--- src/rtl/bc_game_controller.sv ---
// bc_game_controller: Bulls & Cows sequencer (LFSR secret, guess entry, scoring).
// Define BC_SHOW_SECRET_EN to expose the secret outside WON/LOST (debug build).
module bc_game_controller #(
    parameter int          MAX_TRIES = 10,
    parameter logic [15:0] LFSR_SEED = 16'hACE1
) (
    input  logic       clk,
    input  logic       rst,
    input  logic       start,
    input  logic       digit_valid,
    input  logic [3:0] digit_in,
    input  logic       clear,
    output logic [3:0] secret_number_0,
    output logic [3:0] secret_number_1,
    output logic [3:0] secret_number_2,
    output logic [3:0] secret_number_3,
    output logic [3:0] guessed_number_0,
    output logic [3:0] guessed_number_1,
    output logic [3:0] guessed_number_2,
    output logic [3:0] guessed_number_3,
    output logic [2:0] bulls,
    output logic [2:0] cows,
    output logic [3:0] tries,
    output logic       guess_ready,
    output logic       dup_err,
    output logic       game_won,
    output logic       game_lost
);
    typedef enum logic [2:0] {IDLE, GEN, ENTRY, SCORE, WON, LOST} state_t;

    localparam logic [15:0] SEED      = (LFSR_SEED == 16'h0000) ? 16'h0001 : LFSR_SEED;
    localparam logic [3:0]  TRIES_MAX = 4'(MAX_TRIES);

    state_t          state_q, state_d;
    logic [15:0]     lfsr_q, lfsr_d;
    logic [3:0][3:0] secret_q, secret_d;
    logic [3:0][3:0] guess_q, guess_d;
    logic [1:0]      idx_q, idx_d;
    logic [2:0]      bulls_q, bulls_d;
    logic [2:0]      cows_q, cows_d;
    logic [3:0]      tries_q, tries_d;
    logic            dup_q, dup_d;

    logic [3:0] cand;
    logic       cand_seen;
    logic       digit_seen;
    logic [2:0] bull_cnt;
    logic [2:0] cow_cnt;
    logic       show;

    assign cand = lfsr_q[3:0];

    // Duplicate checks only look at slots already typed in the current guess.
    always_comb begin
        cand_seen  = 1'b0;
        digit_seen = 1'b0;
        bull_cnt   = '0;
        cow_cnt    = '0;
        for (int i = 0; i < 4; i++) begin
            cand_seen  |= secret_q[i] == cand;
            digit_seen |= (2'(i) < idx_q) && (guess_q[i] == digit_in);
            bull_cnt   += 3'(guess_q[i] == secret_q[i]);
            for (int j = 0; j < 4; j++) begin
                cow_cnt += 3'((i != j) && (guess_q[i] == secret_q[j]));
            end
        end
    end

    always_comb begin
        state_d  = state_q;
        lfsr_d   = lfsr_q[0] ? ((lfsr_q >> 1) ^ 16'hB400) : (lfsr_q >> 1);
        secret_d = secret_q;
        guess_d  = guess_q;
        idx_d    = idx_q;
        bulls_d  = bulls_q;
        cows_d   = cows_q;
        tries_d  = tries_q;
        dup_d    = 1'b0;
        case (state_q)
            IDLE, WON, LOST: begin
                if (start) begin
                    state_d  = GEN;
                    secret_d = {4{4'hF}};
                    guess_d  = {4{4'hF}};
                    idx_d    = '0;
                    bulls_d  = '0;
                    cows_d   = '0;
                    tries_d  = '0;
                end
            end
            GEN: begin
                if (cand < 4'd10 && !cand_seen) begin
                    secret_d[idx_q] = cand;
                    idx_d           = idx_q + 2'd1;
                    state_d         = (idx_q == 2'd3) ? ENTRY : GEN;
                end
            end
            ENTRY: begin
                if (clear) begin
                    idx_d   = '0;
                    guess_d = {4{4'hF}};
                end else if (digit_valid && digit_in < 4'd10) begin
                    if (digit_seen) begin
                        dup_d = 1'b1;
                    end else begin
                        // The previous guess stays on the panel until the first new digit lands.
                        guess_d         = (idx_q == 2'd0) ? {4{4'hF}} : guess_q;
                        guess_d[idx_q]  = digit_in;
                        idx_d           = idx_q + 2'd1;
                        state_d         = (idx_q == 2'd3) ? SCORE : ENTRY;
                    end
                end
            end
            SCORE: begin
                bulls_d = bull_cnt;
                cows_d  = cow_cnt;
                tries_d = tries_q + 4'd1;
                idx_d   = '0;
                state_d = (bull_cnt == 3'd4) ? WON :
                          (tries_q + 4'd1 == TRIES_MAX) ? LOST : ENTRY;
            end
            default: state_d = IDLE;
        endcase
    end

    always_ff @(posedge clk or negedge rst) begin
        if (!rst) begin
            state_q  <= IDLE;
            lfsr_q   <= SEED;
            secret_q <= {4{4'hF}};
            guess_q  <= {4{4'hF}};
            idx_q    <= '0;
            bulls_q  <= '0;
            cows_q   <= '0;
            tries_q  <= '0;
            dup_q    <= 1'b0;
        end else begin
            state_q  <= state_d;
            lfsr_q   <= lfsr_d;
            secret_q <= secret_d;
            guess_q  <= guess_d;
            idx_q    <= idx_d;
            bulls_q  <= bulls_d;
            cows_q   <= cows_d;
            tries_q  <= tries_d;
            dup_q    <= dup_d;
        end
    end

`ifdef BC_SHOW_SECRET_EN
    assign show = 1'b1;
`else
    assign show = (state_q == WON) || (state_q == LOST);
`endif

    assign secret_number_0  = show ? secret_q[0] : 4'hF;
    assign secret_number_1  = show ? secret_q[1] : 4'hF;
    assign secret_number_2  = show ? secret_q[2] : 4'hF;
    assign secret_number_3  = show ? secret_q[3] : 4'hF;
    assign guessed_number_0 = guess_q[0];
    assign guessed_number_1 = guess_q[1];
    assign guessed_number_2 = guess_q[2];
    assign guessed_number_3 = guess_q[3];
    assign bulls            = bulls_q;
    assign cows             = cows_q;
    assign tries            = tries_q;
    assign dup_err          = dup_q;
    assign guess_ready      = state_q == ENTRY;
    assign game_won         = state_q == WON;
    assign game_lost        = state_q == LOST;
endmodule
--- config.mk ---
export PLATFORM = asap7
export DESIGN_NAME = bc_game_controller
export DESIGN_NICKNAME = d
export VERILOG_FILES = /design/src/rtl/bc_game_controller.sv
export SDC_FILE = /design/constraint.sdc
export NUM_CORES = 1
export LEC_CHECK = 0
export ABC_AREA = 1
export BUFFER_PORTS_ARGS = -buffer_cell BUFx2_ASAP7_75t_R
export CORE_ASPECT_RATIO = 1.75
export CORE_MARGIN = 2
export CORE_UTILIZATION = 25
export CORNER = TC
export DETAILED_ROUTE_END_ITERATION = 12
export PLACE_DENSITY = 0.53
export RECOVER_POWER = 25
export SKIP_CTS_REPAIR_TIMING = 1
export SLEW_MARGIN = 40
export SYNTH_ARGS = -nofsm -noshare
export SYNTH_HDL_FRONTEND = slang
export SYNTH_SLANG_ARGS = --single-unit
--- constraint.sdc ---
# times in ps, capacitances in fF
create_clock -name clk -period 620 [get_ports clk]
set_input_delay 62 -clock clk [delete_from_list [all_inputs] [get_ports clk]]
set_output_delay 62 -clock clk [all_outputs]
set_load 10 [all_outputs]
== Yosys cells after proc, flatten, opt, wreduce, memory -nomap -nowiden ==
Cells that the tools add are included.

* Register bits after elaboration: 64
* Input bits: 9
* Output and inout bits: 46
* Logic and storage cells: 144

* Add/sub/neg operators: 16
* $lt $le $gt $ge: 7
* Eq/ne operators: 38
* Mux-type cells: 42
* Bitwise gates (word level): 6
* Reductions and logical operators: 20

{| class="wikitable"
|+ Operators with widths
! kind !! number
|-
| 2-to-1 mux 16 bit || 7
|-
| == test 4 bit || 23
|-
| case mux 16 bit (2 select lines) || 2
|-
| bitwise mux 16 bit || 2
|-
| adder 3 x 1 -> 3 bit || 10
|-
| 2-to-1 mux 3 bit || 8
|-
| 2-to-1 mux 4 bit || 6
|-
| 2-to-1 mux 2 bit || 6
|-
| case mux 3 bit (2 select lines) || 2
|-
| case mux 3 bit (4 select lines) || 1
|-
| AND reduction 5 bit || 2
|-
| == test 3 bit, second input constant || 3
|-
| demux 4 bit (select 2 bit) || 1
|-
| < comparator 4 bit, second input constant || 2
|-
| inequality test 2 bit, second input constant || 4
|-
| case mux 2 bit (4 select lines) || 1
|-
| case mux 4 bit (2 select lines) || 1
|-
| adder 2 x 1 -> 3 bit || 2
|-
| == test 3 x 2 -> 1 bit, second input constant || 2
|-
| logical AND 1 bit || 6
|-
| nonzero test 2 bit || 3
|-
| 2-to-1 mux 1 bit || 5
|-
| OR 1 bit || 5
|-
| adder 1 x 1 -> 2 bit || 2
|-
| other kinds (22) || 23
|}

== Longest topological paths before layout ==
Gate-level depths: netlist of run 1.

* Word-level depth: 13
* Depth in mapped cells: 15
* Gate-level depth less buffers: 14

== Worst setup path after synthesis of run 1 ==
Ideal clock, no wire load.

* Path kind: register to register
* Start: register secret_q[12] (netlist name)
* End: register cows_q[2], in the netlist cows[2]
* Setup time: 8.6 ps
* Arrival time: 558.6 ps
* Data required time: 611.4 ps
* Path slack: 52.9 ps
* Cell stages (with the launch flop): 16
* Clock period less this slack: 567.1 ps
* Cells stage by stage: DFFASRHQNx1 BUFx2 XNOR2x2 AND4x1 FAx1 INVx1 FAx1 INVx1 FAx1 INVx1 FAx1 NOR2x1 FAx1 XOR2x2 OR3x1 AO32x1

* Word-level cells in the longest chain between the ends: 12

{| class="wikitable"
|+ Ends and longest elaborated chain
! what !! RTL line !! text
|-
| start: declaration || 36 || <nowiki>logic [3:0][3:0] secret_q, secret_d;</nowiki>
|-
| start signal: assignment || 130 || <nowiki>secret_q <= {4{4'hF}};</nowiki>
|-
| start signal: assignment || 140 || <nowiki>secret_q <= secret_d;</nowiki>
|-
| == test 4 bit || 64 || <nowiki>cow_cnt += 3'((i != j) && (guess_q[i] == secret_q[j]));</nowiki>
|-
| adder 2 x 1 -> 3 bit || 64 ||
|-
| adder 3 x 1 -> 3 bit (5 in a row) || 64 ||
|-
| adder 3 x 1 -> 3 bit (*) (4 in a row) || 64 ||
|-
| case mux 3 bit (2 select lines) (*) || 79 || <nowiki>case (state_q)</nowiki>
|-
| end signal: assignment || 144 || <nowiki>cows_q <= cows_d;</nowiki>
|-
| end: declaration || 40 || <nowiki>logic [2:0] cows_q, cows_d;</nowiki>
|}

Mark *: on every way between the ends. The rest lies on a longest branch, timed or not.
A chain may end at the register's enable or synchronous reset.

== Final worst setup path of run 1 ==
* Start: register guess_q (netlist bit guessed_number_0[3])
* End: register cows_q[2], in the netlist cows[2]

* Word-level cells in the longest chain between the ends: 13

{| class="wikitable"
|+ Ends and longest elaborated chain
! what !! RTL line !! text
|-
| start: declaration || 37 || <nowiki>logic [3:0][3:0] guess_q, guess_d;</nowiki>
|-
| start signal: assignment || 131 || <nowiki>guess_q <= {4{4'hF}};</nowiki>
|-
| start signal: assignment || 141 || <nowiki>guess_q <= guess_d;</nowiki>
|-
| == test 4 bit || 64 ||
|-
| adder 1 x 1 -> 2 bit || 64 ||
|-
| adder 2 x 1 -> 3 bit (*) || 64 ||
|-
| adder 3 x 1 -> 3 bit (*) (9 in a row) || 64 ||
|-
| case mux 3 bit (2 select lines) (*) || 79 ||
|}

Marks and branches as above.

==> results of run 1 <==
through the flow:
step	hold WS (ps)	util (%)	total power [mW]	instance area, sq um	instances
global route	16.8	29.7	1.34	92.0	866
floorplan	35.3	-	1.04	81.6	638
finish	18.3	29.7	1.29	92.0	866
detailed placement	47.2	28.9	1.17	89.5	849
CTS	16.9	29.6	1.29	91.8	864
global placement	47.2	28.9	1.17	89.5	849
power by group through the flow:
| stage | Sequential (mW) | Combinational, mW | Clock, mW |
|---|---|---|---|
| 2_1_floorplan | 0.189 | 0.850 | 0 |
| 3_3_place_gp | 0.220 | 0.951 | 0 |
| 3_5_place_dp | 0.221 | 0.952 | 0 |
| 4_1_cts | 0.218 | 0.954 | 0.118 |
| 5_1_grt | 0.221 | 0.994 | 0.121 |
| 6_report | 0.218 | 0.955 | 0.115 |
per-layer routing:
layer / wire [um] / GRT usage [%] / share of wire (%)
M7: 0 / 0 / 0
M6: 0 / 0 / 0
M5: 109 / 2.33 / 5.2
M4: 96 / 1.49 / 4.6
M3: 1270 / 13.4 / 60
M2: 627 / 8.54 / 30
logic make-up (layout without fill, tap and decap cells):
kind of cell,count (synthesis),count (layout),synth area share [%]
adder cells (fa/ha/maj),8,8,2.07
XOR/XNOR,98,98,19.9
buffers and inverters,145,201,10.7
flip-flops,64,64,30.8
other,1,64,0.0554
AND/OR/NAND/NOR,180,180,25.5
AO/OA/AOI/OAI,79,79,11.1
cells in the final DEF, fill, tap and decap left out, drive strengths merged:
| cell type | n |
|---|---|
| NAND3 | 22 |
| OA211 | 1 |
| DFFASRHQN | 64 |
| XOR2 | 26 |
| OAI22 | 3 |
| NAND2 | 40 |
| AOI21 | 19 |
| AND3 | 13 |
| OR2 | 2 |
| TIEHI | 64 |
| NOR2 | 41 |
| INV | 100 |
| AO21 | 21 |
| OR3 | 22 |
| OR4 | 2 |
| NOR3 | 19 |
| AO32 | 4 |
| OAI21 | 24 |
| AND2 | 4 |
| FA | 8 |
| AND4 | 15 |
| BUF | 101 |
| OA21 | 6 |
| AO31 | 1 |
| XNOR2 | 72 |
cell type report:
| type | count | area (sq um) |
|---|---|---|
| Clock buffer | 11 | 1.95 |
| Clock inverter | 4 | 0.335 |
| Fill cell | 1473 | 218 |
| Inverter | 96 | 4.30 |
| Multi-Input combinational cell | 365 | 46.2 |
| Sequential cell | 64 | 24.3 |
| Tap cell | 172 | 5.02 |
| Tie cell | 64 | 2.80 |
| Timing Repair Buffer | 90 | 7.16 |
path summary, 6_finish.rpt:
path	startpoint	end	slack, ps	cells after the start
worst max-delay path	guessed_number_0[3]$_DFFE_PN1P_	cows[2]$_DFFE_PN0P_	30	14
worst min-delay path	rst	lfsr_q[12]$_DFF_PN0_	18	1
worst max register to register	guessed_number_0[3]$_DFFE_PN1P_	cows[2]$_DFFE_PN0P_	30	14
worst min register to register	lfsr_q[12]$_DFF_PN0_	lfsr_q[11]$_DFF_PN1_	47	1
max in group asynchronous	rst	guessed_number_2[3]$_DFFE_PN1P_	371	2
min in group clk	digit_valid	dup_err$_DFF_PN0_	39	3
worst max-delay path, cell delays in order (launching register included):
cell,delay [ps]
DFFASRHQNx1_ASAP7_75t_R,82
XNOR2x2_ASAP7_75t_R,38
AND4x1_ASAP7_75t_R,38
FAx1_ASAP7_75t_R,52
INVx1_ASAP7_75t_R,18
FAx1_ASAP7_75t_R,50
INVx1_ASAP7_75t_R,18
FAx1_ASAP7_75t_R,56
INVx1_ASAP7_75t_R,18
FAx1_ASAP7_75t_R,62
NOR2x1_ASAP7_75t_R,30
FAx1_ASAP7_75t_R,29
XOR2x2_ASAP7_75t_R,34
OR3x1_ASAP7_75t_R,27
AO32x1_ASAP7_75t_R,31
flip-flops by register name, indices dropped and copies added, names as in the netlist:
signal	flops
secret_q	16
guessed_number_3	4
lfsr_q	16
state_q	3
guessed_number_0	4
dup_err	1
tries	4
guessed_number_1	4
idx_q	2
bulls	3
cows	3
guessed_number_2	4
==> metrics.txt, run 1 <==
# TYPE chip_impl_metric gauge
chip_impl_info{name="status",value="finished, final reports clean"} 1
chip_impl_metric{name="finish.net_count",unit=""} 707
chip_impl_metric{name="synth_cell_type_count",unit=""} 36
chip_impl_metric{name="fmax",unit="MHz"} 1700
chip_impl_metric{name="setup_skew",unit="ps"} 3.79
chip_impl_info{name="ys_top_cells_by_count",value="INVx1_ASAP7_75t_R, XNOR2x2_ASAP7_75t_R, DFFASRHQNx1_ASAP7_75t_R"} 1
chip_impl_metric{name="initialDrtViolationCount",unit=""} 68
chip_impl_info{name="ys.flop_type",value="DFFASRHQNx1_ASAP7_75t_R"} 1
chip_impl_info{name="rsz_0062_raised_after_global_routing",value="no"} 1
chip_impl_info{name="cts_tree",value="done"} 1
chip_impl_info{name="worst_hold_path_type",value="input pin to async pin"} 1
chip_impl_metric{name="vdd.ir_drop.worst",unit="uV"} 2240
chip_impl_metric{name="drc",unit=""} 0
chip_impl_metric{name="synth_area",unit="sq um"} 78.9
chip_impl_metric{name="area_growth_syn_to_layout",unit="%"} 16.6
chip_impl_metric{name="n_antenna_cell",unit=""} 0
chip_impl_metric{name="hold_violations",unit=""} 0
chip_impl_metric{name="synth_top_area_share",unit="%"} 30.8
chip_impl_metric{name="power_leakage",unit="nW"} 61.4
chip_impl_metric{name="finalWeightedCongestion",unit=""} 0.612
chip_impl_metric{name="die_area",unit="sq um"} 479
chip_impl_metric{name="core_outline_area",unit="sq um"} 310
chip_impl_metric{name="postLayoutSetupSlackWorst",unit="ps"} 30.0
chip_impl_metric{name="drt_pass1_iterations",unit=""} 2
chip_impl_metric{name="cell_internal_pwr",unit="uW"} 649
chip_impl_metric{name="grt_pass1_wl",unit="um"} 3040
chip_impl_metric{name="cts-buffers-inserted",unit=""} 9
chip_impl_metric{name="setup_viol",unit=""} 0
chip_impl_info{name="timing.critical_path.from_type",value="flip-flop"} 1
chip_impl_info{name="post-synth-top-area-cell",value="DFFASRHQNx1_ASAP7_75t_R"} 1
chip_impl_info{name="timing.setup.critical_path_class",value="flip-flop to flip-flop"} 1
chip_impl_metric{name="first_global_vias",unit=""} 4831
chip_impl_metric{name="avgViaCountPerCell",unit=""} 5.93
chip_impl_metric{name="synth.avg_cell_area",unit="sq um"} 0.137
chip_impl_metric{name="clock_latency",unit="ps"} 56
chip_impl_metric{name="seq_power_share",unit="%"} 16.9
chip_impl_metric{name="power_switching_share",unit="%"} 49.7
chip_impl_metric{name="clk_transition_reported_paths",unit="ps"} 16
chip_impl_metric{name="ys_ff_latch",unit=""} 64
chip_impl_metric{name="number_of_buffers_inserted_by_port_buffering",unit=""} 54
chip_impl_metric{name="grt_use_total",unit="%"} 5.41
chip_impl_info{name="synth_top_cells_by_area",value="DFFASRHQNx1_ASAP7_75t_R, XNOR2x2_ASAP7_75t_R, XOR2x2_ASAP7_75t_R"} 1
chip_impl_metric{name="clockPowerShare",unit="%"} 9.0
chip_impl_metric{name="h-tree-depth",unit=""} 3
chip_impl_metric{name="ant_nets",unit=""} 0
chip_impl_metric{name="totalWireLength",unit="um"} 2100
chip_impl_metric{name="preCtsSetupSlack",unit="ps"} 33.1
chip_impl_metric{name="worstPathArrival",unit="ps"} 639
chip_impl_metric{name="clock_tree.buffer_depth",unit=""} 2
chip_impl_metric{name="grt_start_max_net_pins",unit=""} 48
chip_impl_metric{name="die_span_in_y",unit="um"} 27.5
chip_impl_metric{name="max_slew.worst_pin.slew",unit="ps"} 270
chip_impl_metric{name="yosysSeqAreaShare",unit="%"} 30.8
chip_impl_metric{name="finalMaxSlewViolations",unit=""} 0
chip_impl_info{name="clockRootBuffer",value="BUFx8_ASAP7_75t_R"} 1
chip_impl_metric{name="maxSlewHeadroom",unit="%"} 15.5
chip_impl_metric{name="grt_overflow_total",unit=""} 0
chip_impl_metric{name="fin_crit_sh",unit="%"} 95.2
chip_impl_metric{name="floorplan.initialDensity",unit="%"} 25.5
chip_impl_metric{name="timing.critical_path.fanout_max",unit=""} 5
chip_impl_metric{name="clock_sink_count",unit=""} 64
chip_impl_metric{name="die_width",unit="um"} 17.4
chip_impl_metric{name="final.setup.tns",unit="ps"} 0
chip_impl_metric{name="placementRows",unit=""} 86
chip_impl_metric{name="asyncSetResetFlopFracSynth",unit="%"} 100
chip_impl_info{name="worst_setup_path_end_kind",value="flip-flop"} 1
chip_impl_metric{name="p_per_area",unit="mW/mm^2"} 14000
chip_impl_metric{name="synth_warnings",unit=""} 1
chip_impl_info{name="yosys.cell_count.top_type",value="INVx1_ASAP7_75t_R"} 1
chip_impl_metric{name="power_switching",unit="uW"} 640
chip_impl_metric{name="timing.max_cap.violations",unit=""} 0
chip_impl_metric{name="vias",unit=""} 5136
chip_impl_metric{name="fraction_of_final_layout_cells_sized_beyond_drive_strength_1",unit="%"} 33.9
chip_impl_metric{name="top_level_ports",unit=""} 55
chip_impl_metric{name="detailed_place_hpwl",unit="um"} 1740
chip_impl_metric{name="synthesis.instances",unit=""} 575
chip_impl_metric{name="routedWlPerCell",unit="um"} 2.43
chip_impl_metric{name="critPathRequiredTime",unit="ps"} 669
chip_impl_metric{name="finalWorstPathRequiredPeriod",unit="ps"} 590
chip_impl_metric{name="comb_pwr_share",unit="%"} 74.1
Power figures use the tool's default switching activity.
==> inputs of run 2 (changes only) <==
--- a/config.mk
+++ b/config.mk
@@ -7,12 +7,12 @@
 export LEC_CHECK = 0
 export ABC_AREA = 1
 export BUFFER_PORTS_ARGS = -buffer_cell BUFx2_ASAP7_75t_R
-export CORE_ASPECT_RATIO = 1.75
-export CORE_MARGIN = 2
-export CORE_UTILIZATION = 25
+export CORE_ASPECT_RATIO = 1.4
+export CORE_MARGIN = 0.5
+export CORE_UTILIZATION = 46
 export CORNER = TC
 export DETAILED_ROUTE_END_ITERATION = 12
-export PLACE_DENSITY = 0.53
+export PLACE_DENSITY = 0.77
 export RECOVER_POWER = 25
 export SKIP_CTS_REPAIR_TIMING = 1
 export SLEW_MARGIN = 40
==> metrics.txt, run 2 (synthesized netlist as in run 1, its figures left out) <==
# TYPE chip_impl_metric gauge
chip_impl_info{name="status",value="finished, final reports clean"} 1
chip_impl_info{name="cts_tree",value="done"} 1
chip_impl_info{name="clockRootBuffer",value="BUFx4_ASAP7_75t_R"} 1
chip_impl_metric{name="grt_pass1_wl",unit="um"} 2590
chip_impl_metric{name="clock_latency",unit="ps"} 64
chip_impl_metric{name="drt_pass1_iterations",unit=""} 4
chip_impl_metric{name="initialDrtViolationCount",unit=""} 86
chip_impl_metric{name="floorplan.initialDensity",unit="%"} 46.5
chip_impl_metric{name="placementRows",unit=""} 57
chip_impl_metric{name="clock_sink_count",unit=""} 64
chip_impl_metric{name="final.setup.tns",unit="ps"} 0
chip_impl_metric{name="drc",unit=""} 0
chip_impl_metric{name="p_per_area",unit="mW/mm^2"} 14100
chip_impl_metric{name="die_span_in_y",unit="um"} 16.5
chip_impl_metric{name="finalWorstPathRequiredPeriod",unit="ps"} 603
chip_impl_info{name="timing.setup.critical_path_class",value="flip-flop to flip-flop"} 1
chip_impl_metric{name="maxSlewHeadroom",unit="%"} 43.8
chip_impl_metric{name="h-tree-depth",unit=""} 3
chip_impl_metric{name="cts-buffers-inserted",unit=""} 9
chip_impl_metric{name="finish.net_count",unit=""} 709
chip_impl_metric{name="ant_nets",unit=""} 0
chip_impl_metric{name="fin_crit_sh",unit="%"} 97.2
chip_impl_metric{name="clock_tree.buffer_depth",unit=""} 2
chip_impl_info{name="timing.critical_path.from_type",value="flip-flop"} 1
chip_impl_metric{name="vias",unit=""} 5247
chip_impl_metric{name="finalMaxSlewViolations",unit=""} 0
chip_impl_metric{name="top_level_ports",unit=""} 55
chip_impl_metric{name="report.power.total",unit="mW"} 1.27
chip_impl_metric{name="max_slew.worst_pin.slew",unit="ps"} 180
chip_impl_metric{name="n_antenna_cell",unit=""} 0
chip_impl_metric{name="power_leakage",unit="nW"} 61.2
chip_impl_metric{name="setup_viol",unit=""} 0
chip_impl_info{name="crit_start",value="secret_q[0]$_DFFE_PN1P_"} 1
chip_impl_metric{name="fmax",unit="MHz"} 1660
chip_impl_info{name="layout_top_registers",value="lfsr_q (16), secret_q (16)"} 1
chip_impl_metric{name="die_area",unit="sq um"} 199
chip_impl_metric{name="clk_transition_reported_paths",unit="ps"} 22
chip_impl_metric{name="critical-path-max-stage-delay",unit="ps"} 88
chip_impl_metric{name="detailed_place_hpwl",unit="um"} 1330
chip_impl_info{name="critical-path-top-cell-by-count",value="FAx1_ASAP7_75t_R"} 1
chip_impl_metric{name="area_growth_syn_to_layout",unit="%"} 14.4
chip_impl_metric{name="grt_overflow_total",unit=""} 0
chip_impl_metric{name="totalWireLength",unit="um"} 1660
chip_impl_metric{name="timing.critical_path.fanout_max",unit=""} 6
chip_impl_metric{name="finalWeightedCongestion",unit=""} 0.652
chip_impl_metric{name="vdd.ir_drop.worst",unit="uV"} 3750
chip_impl_metric{name="core_outline_area",unit="sq um"} 170
chip_impl_metric{name="grt_start_max_net_pins",unit=""} 48
chip_impl_info{name="cell_by_cell_listing_of_the_critical_path",value="XNOR2x2 > AND4x1 > FAx1 > INVx1 > FAx1 > INVx1 > FAx1 > INVx1 > FAx1 > NOR2x1 > FAx1 > XOR2x2 > OR3x1 > AO32x1"} 1
chip_impl_metric{name="hold_violations",unit=""} 0
chip_impl_info{name="worst_hold_path_type",value="input pin to async pin"} 1
chip_impl_metric{name="setup_skew",unit="ps"} 4.66
chip_impl_metric{name="avgViaCountPerCell",unit=""} 6.47
chip_impl_info{name="critical_path.slowest_cell",value="DFFASRHQNx1_ASAP7_75t_R"} 1
chip_impl_metric{name="fraction_of_final_layout_cells_sized_beyond_drive_strength_1",unit="%"} 34.1
chip_impl_info{name="worst_r2r_startpoint",value="secret_q[0]$_DFFE_PN1P_"} 1
chip_impl_info{name="most-common-layout-cells",value="INVx1_ASAP7_75t_R, XNOR2x2_ASAP7_75t_R, DFFASRHQNx1_ASAP7_75t_R, TIEHIx1_ASAP7_75t_R, BUFx2_ASAP7_75t_R"} 1
chip_impl_metric{name="routedWlPerCell",unit="um"} 2.05
chip_impl_metric{name="die_width",unit="um"} 12.1
chip_impl_metric{name="timing.max_cap.violations",unit=""} 0
chip_impl_metric{name="critPathRequiredTime",unit="ps"} 679
chip_impl_metric{name="worstPathArrival",unit="ps"} 662
chip_impl_metric{name="first_global_vias",unit=""} 4982
chip_impl_metric{name="number_of_buffers_inserted_by_port_buffering",unit=""} 54
chip_impl_info{name="worst_setup_path_end_kind",value="flip-flop"} 1
chip_impl_metric{name="grt_use_total",unit="%"} 10.6
chip_impl_info{name="layout.cells.most_common",value="INVx1_ASAP7_75t_R"} 1
run 2: area by class of cell:
class	count	area, sq um
Inverter	96	4.30
Tap cell	114	3.32
Clock buffer	13	1.71
Multi-Input combinational cell	365	46.2
Tie cell	64	2.80
Clock inverter	3	0.233
Sequential cell	64	24.3
Timing Repair Buffer	92	7.46
Fill cell	805	79.3
run 2: critical path: cells and delay by family, from the launching register on:
kind	cells	cell delay [ps]
AOI/OAI and AO/OA	1	31
xor gates and xnor gates	2	82
buffers and inverters	3	58
and+or+nand+nor	3	77
DFF	1	88
adders and majority gates	5	260
run 2: worst paths after layout:
check                                          end  slack, ps  depth (start not counted)
hold reg to reg                lfsr_q[8]$_DFF_PN0_         47                          1
max in group asynchronous  secret_q[1]$_DFFE_PN1P_        399                          4
hold / removal                idx_q[1]$_DFFE_PN0P_          4                          1
setup / recovery               cows[2]$_DFFE_PN0P_         17                         14
setup reg to reg               cows[2]$_DFFE_PN0P_         17                         14
min in group clk                 dup_err$_DFF_PN0_         28                          3
run 2: where the power goes:
group / total, mW / internal, mW / switching, mW / leakage [nW]
Sequential: 0.220 / 0.165 / 0.0553 / 10.6
Combinational: 0.951 / 0.429 / 0.522 / 48.2
Clock: 0.100 / 0.0535 / 0.0469 / 2.49
run 2: per-stage QoR:
step	hold WS [ps]	cells	worst slack (ps)	utilization, %	instance area (sq um)
2_1_floorplan	35.3	638	52.9	-	81.6
3_3_place_gp	47.6	785	35.2	51.5	87.2
3_5_place_dp	47.7	785	18.5	51.5	87.2
4_1_cts	4.44	801	16.4	52.6	89.2
5_1_grt	1.55	811	-1.51	53.2	90.3
6_report	3.80	811	17.4	53.2	90.3
run 2: metal layers:
metal	GRT usage, %	up-vias	wire length, um
M1	-	1935	-
M7	0	-	0
M4	2.22	67	120
M6	0	0	0
M3	25.4	298	975
M2	20.0	2947	505
M5	3.24	0	63
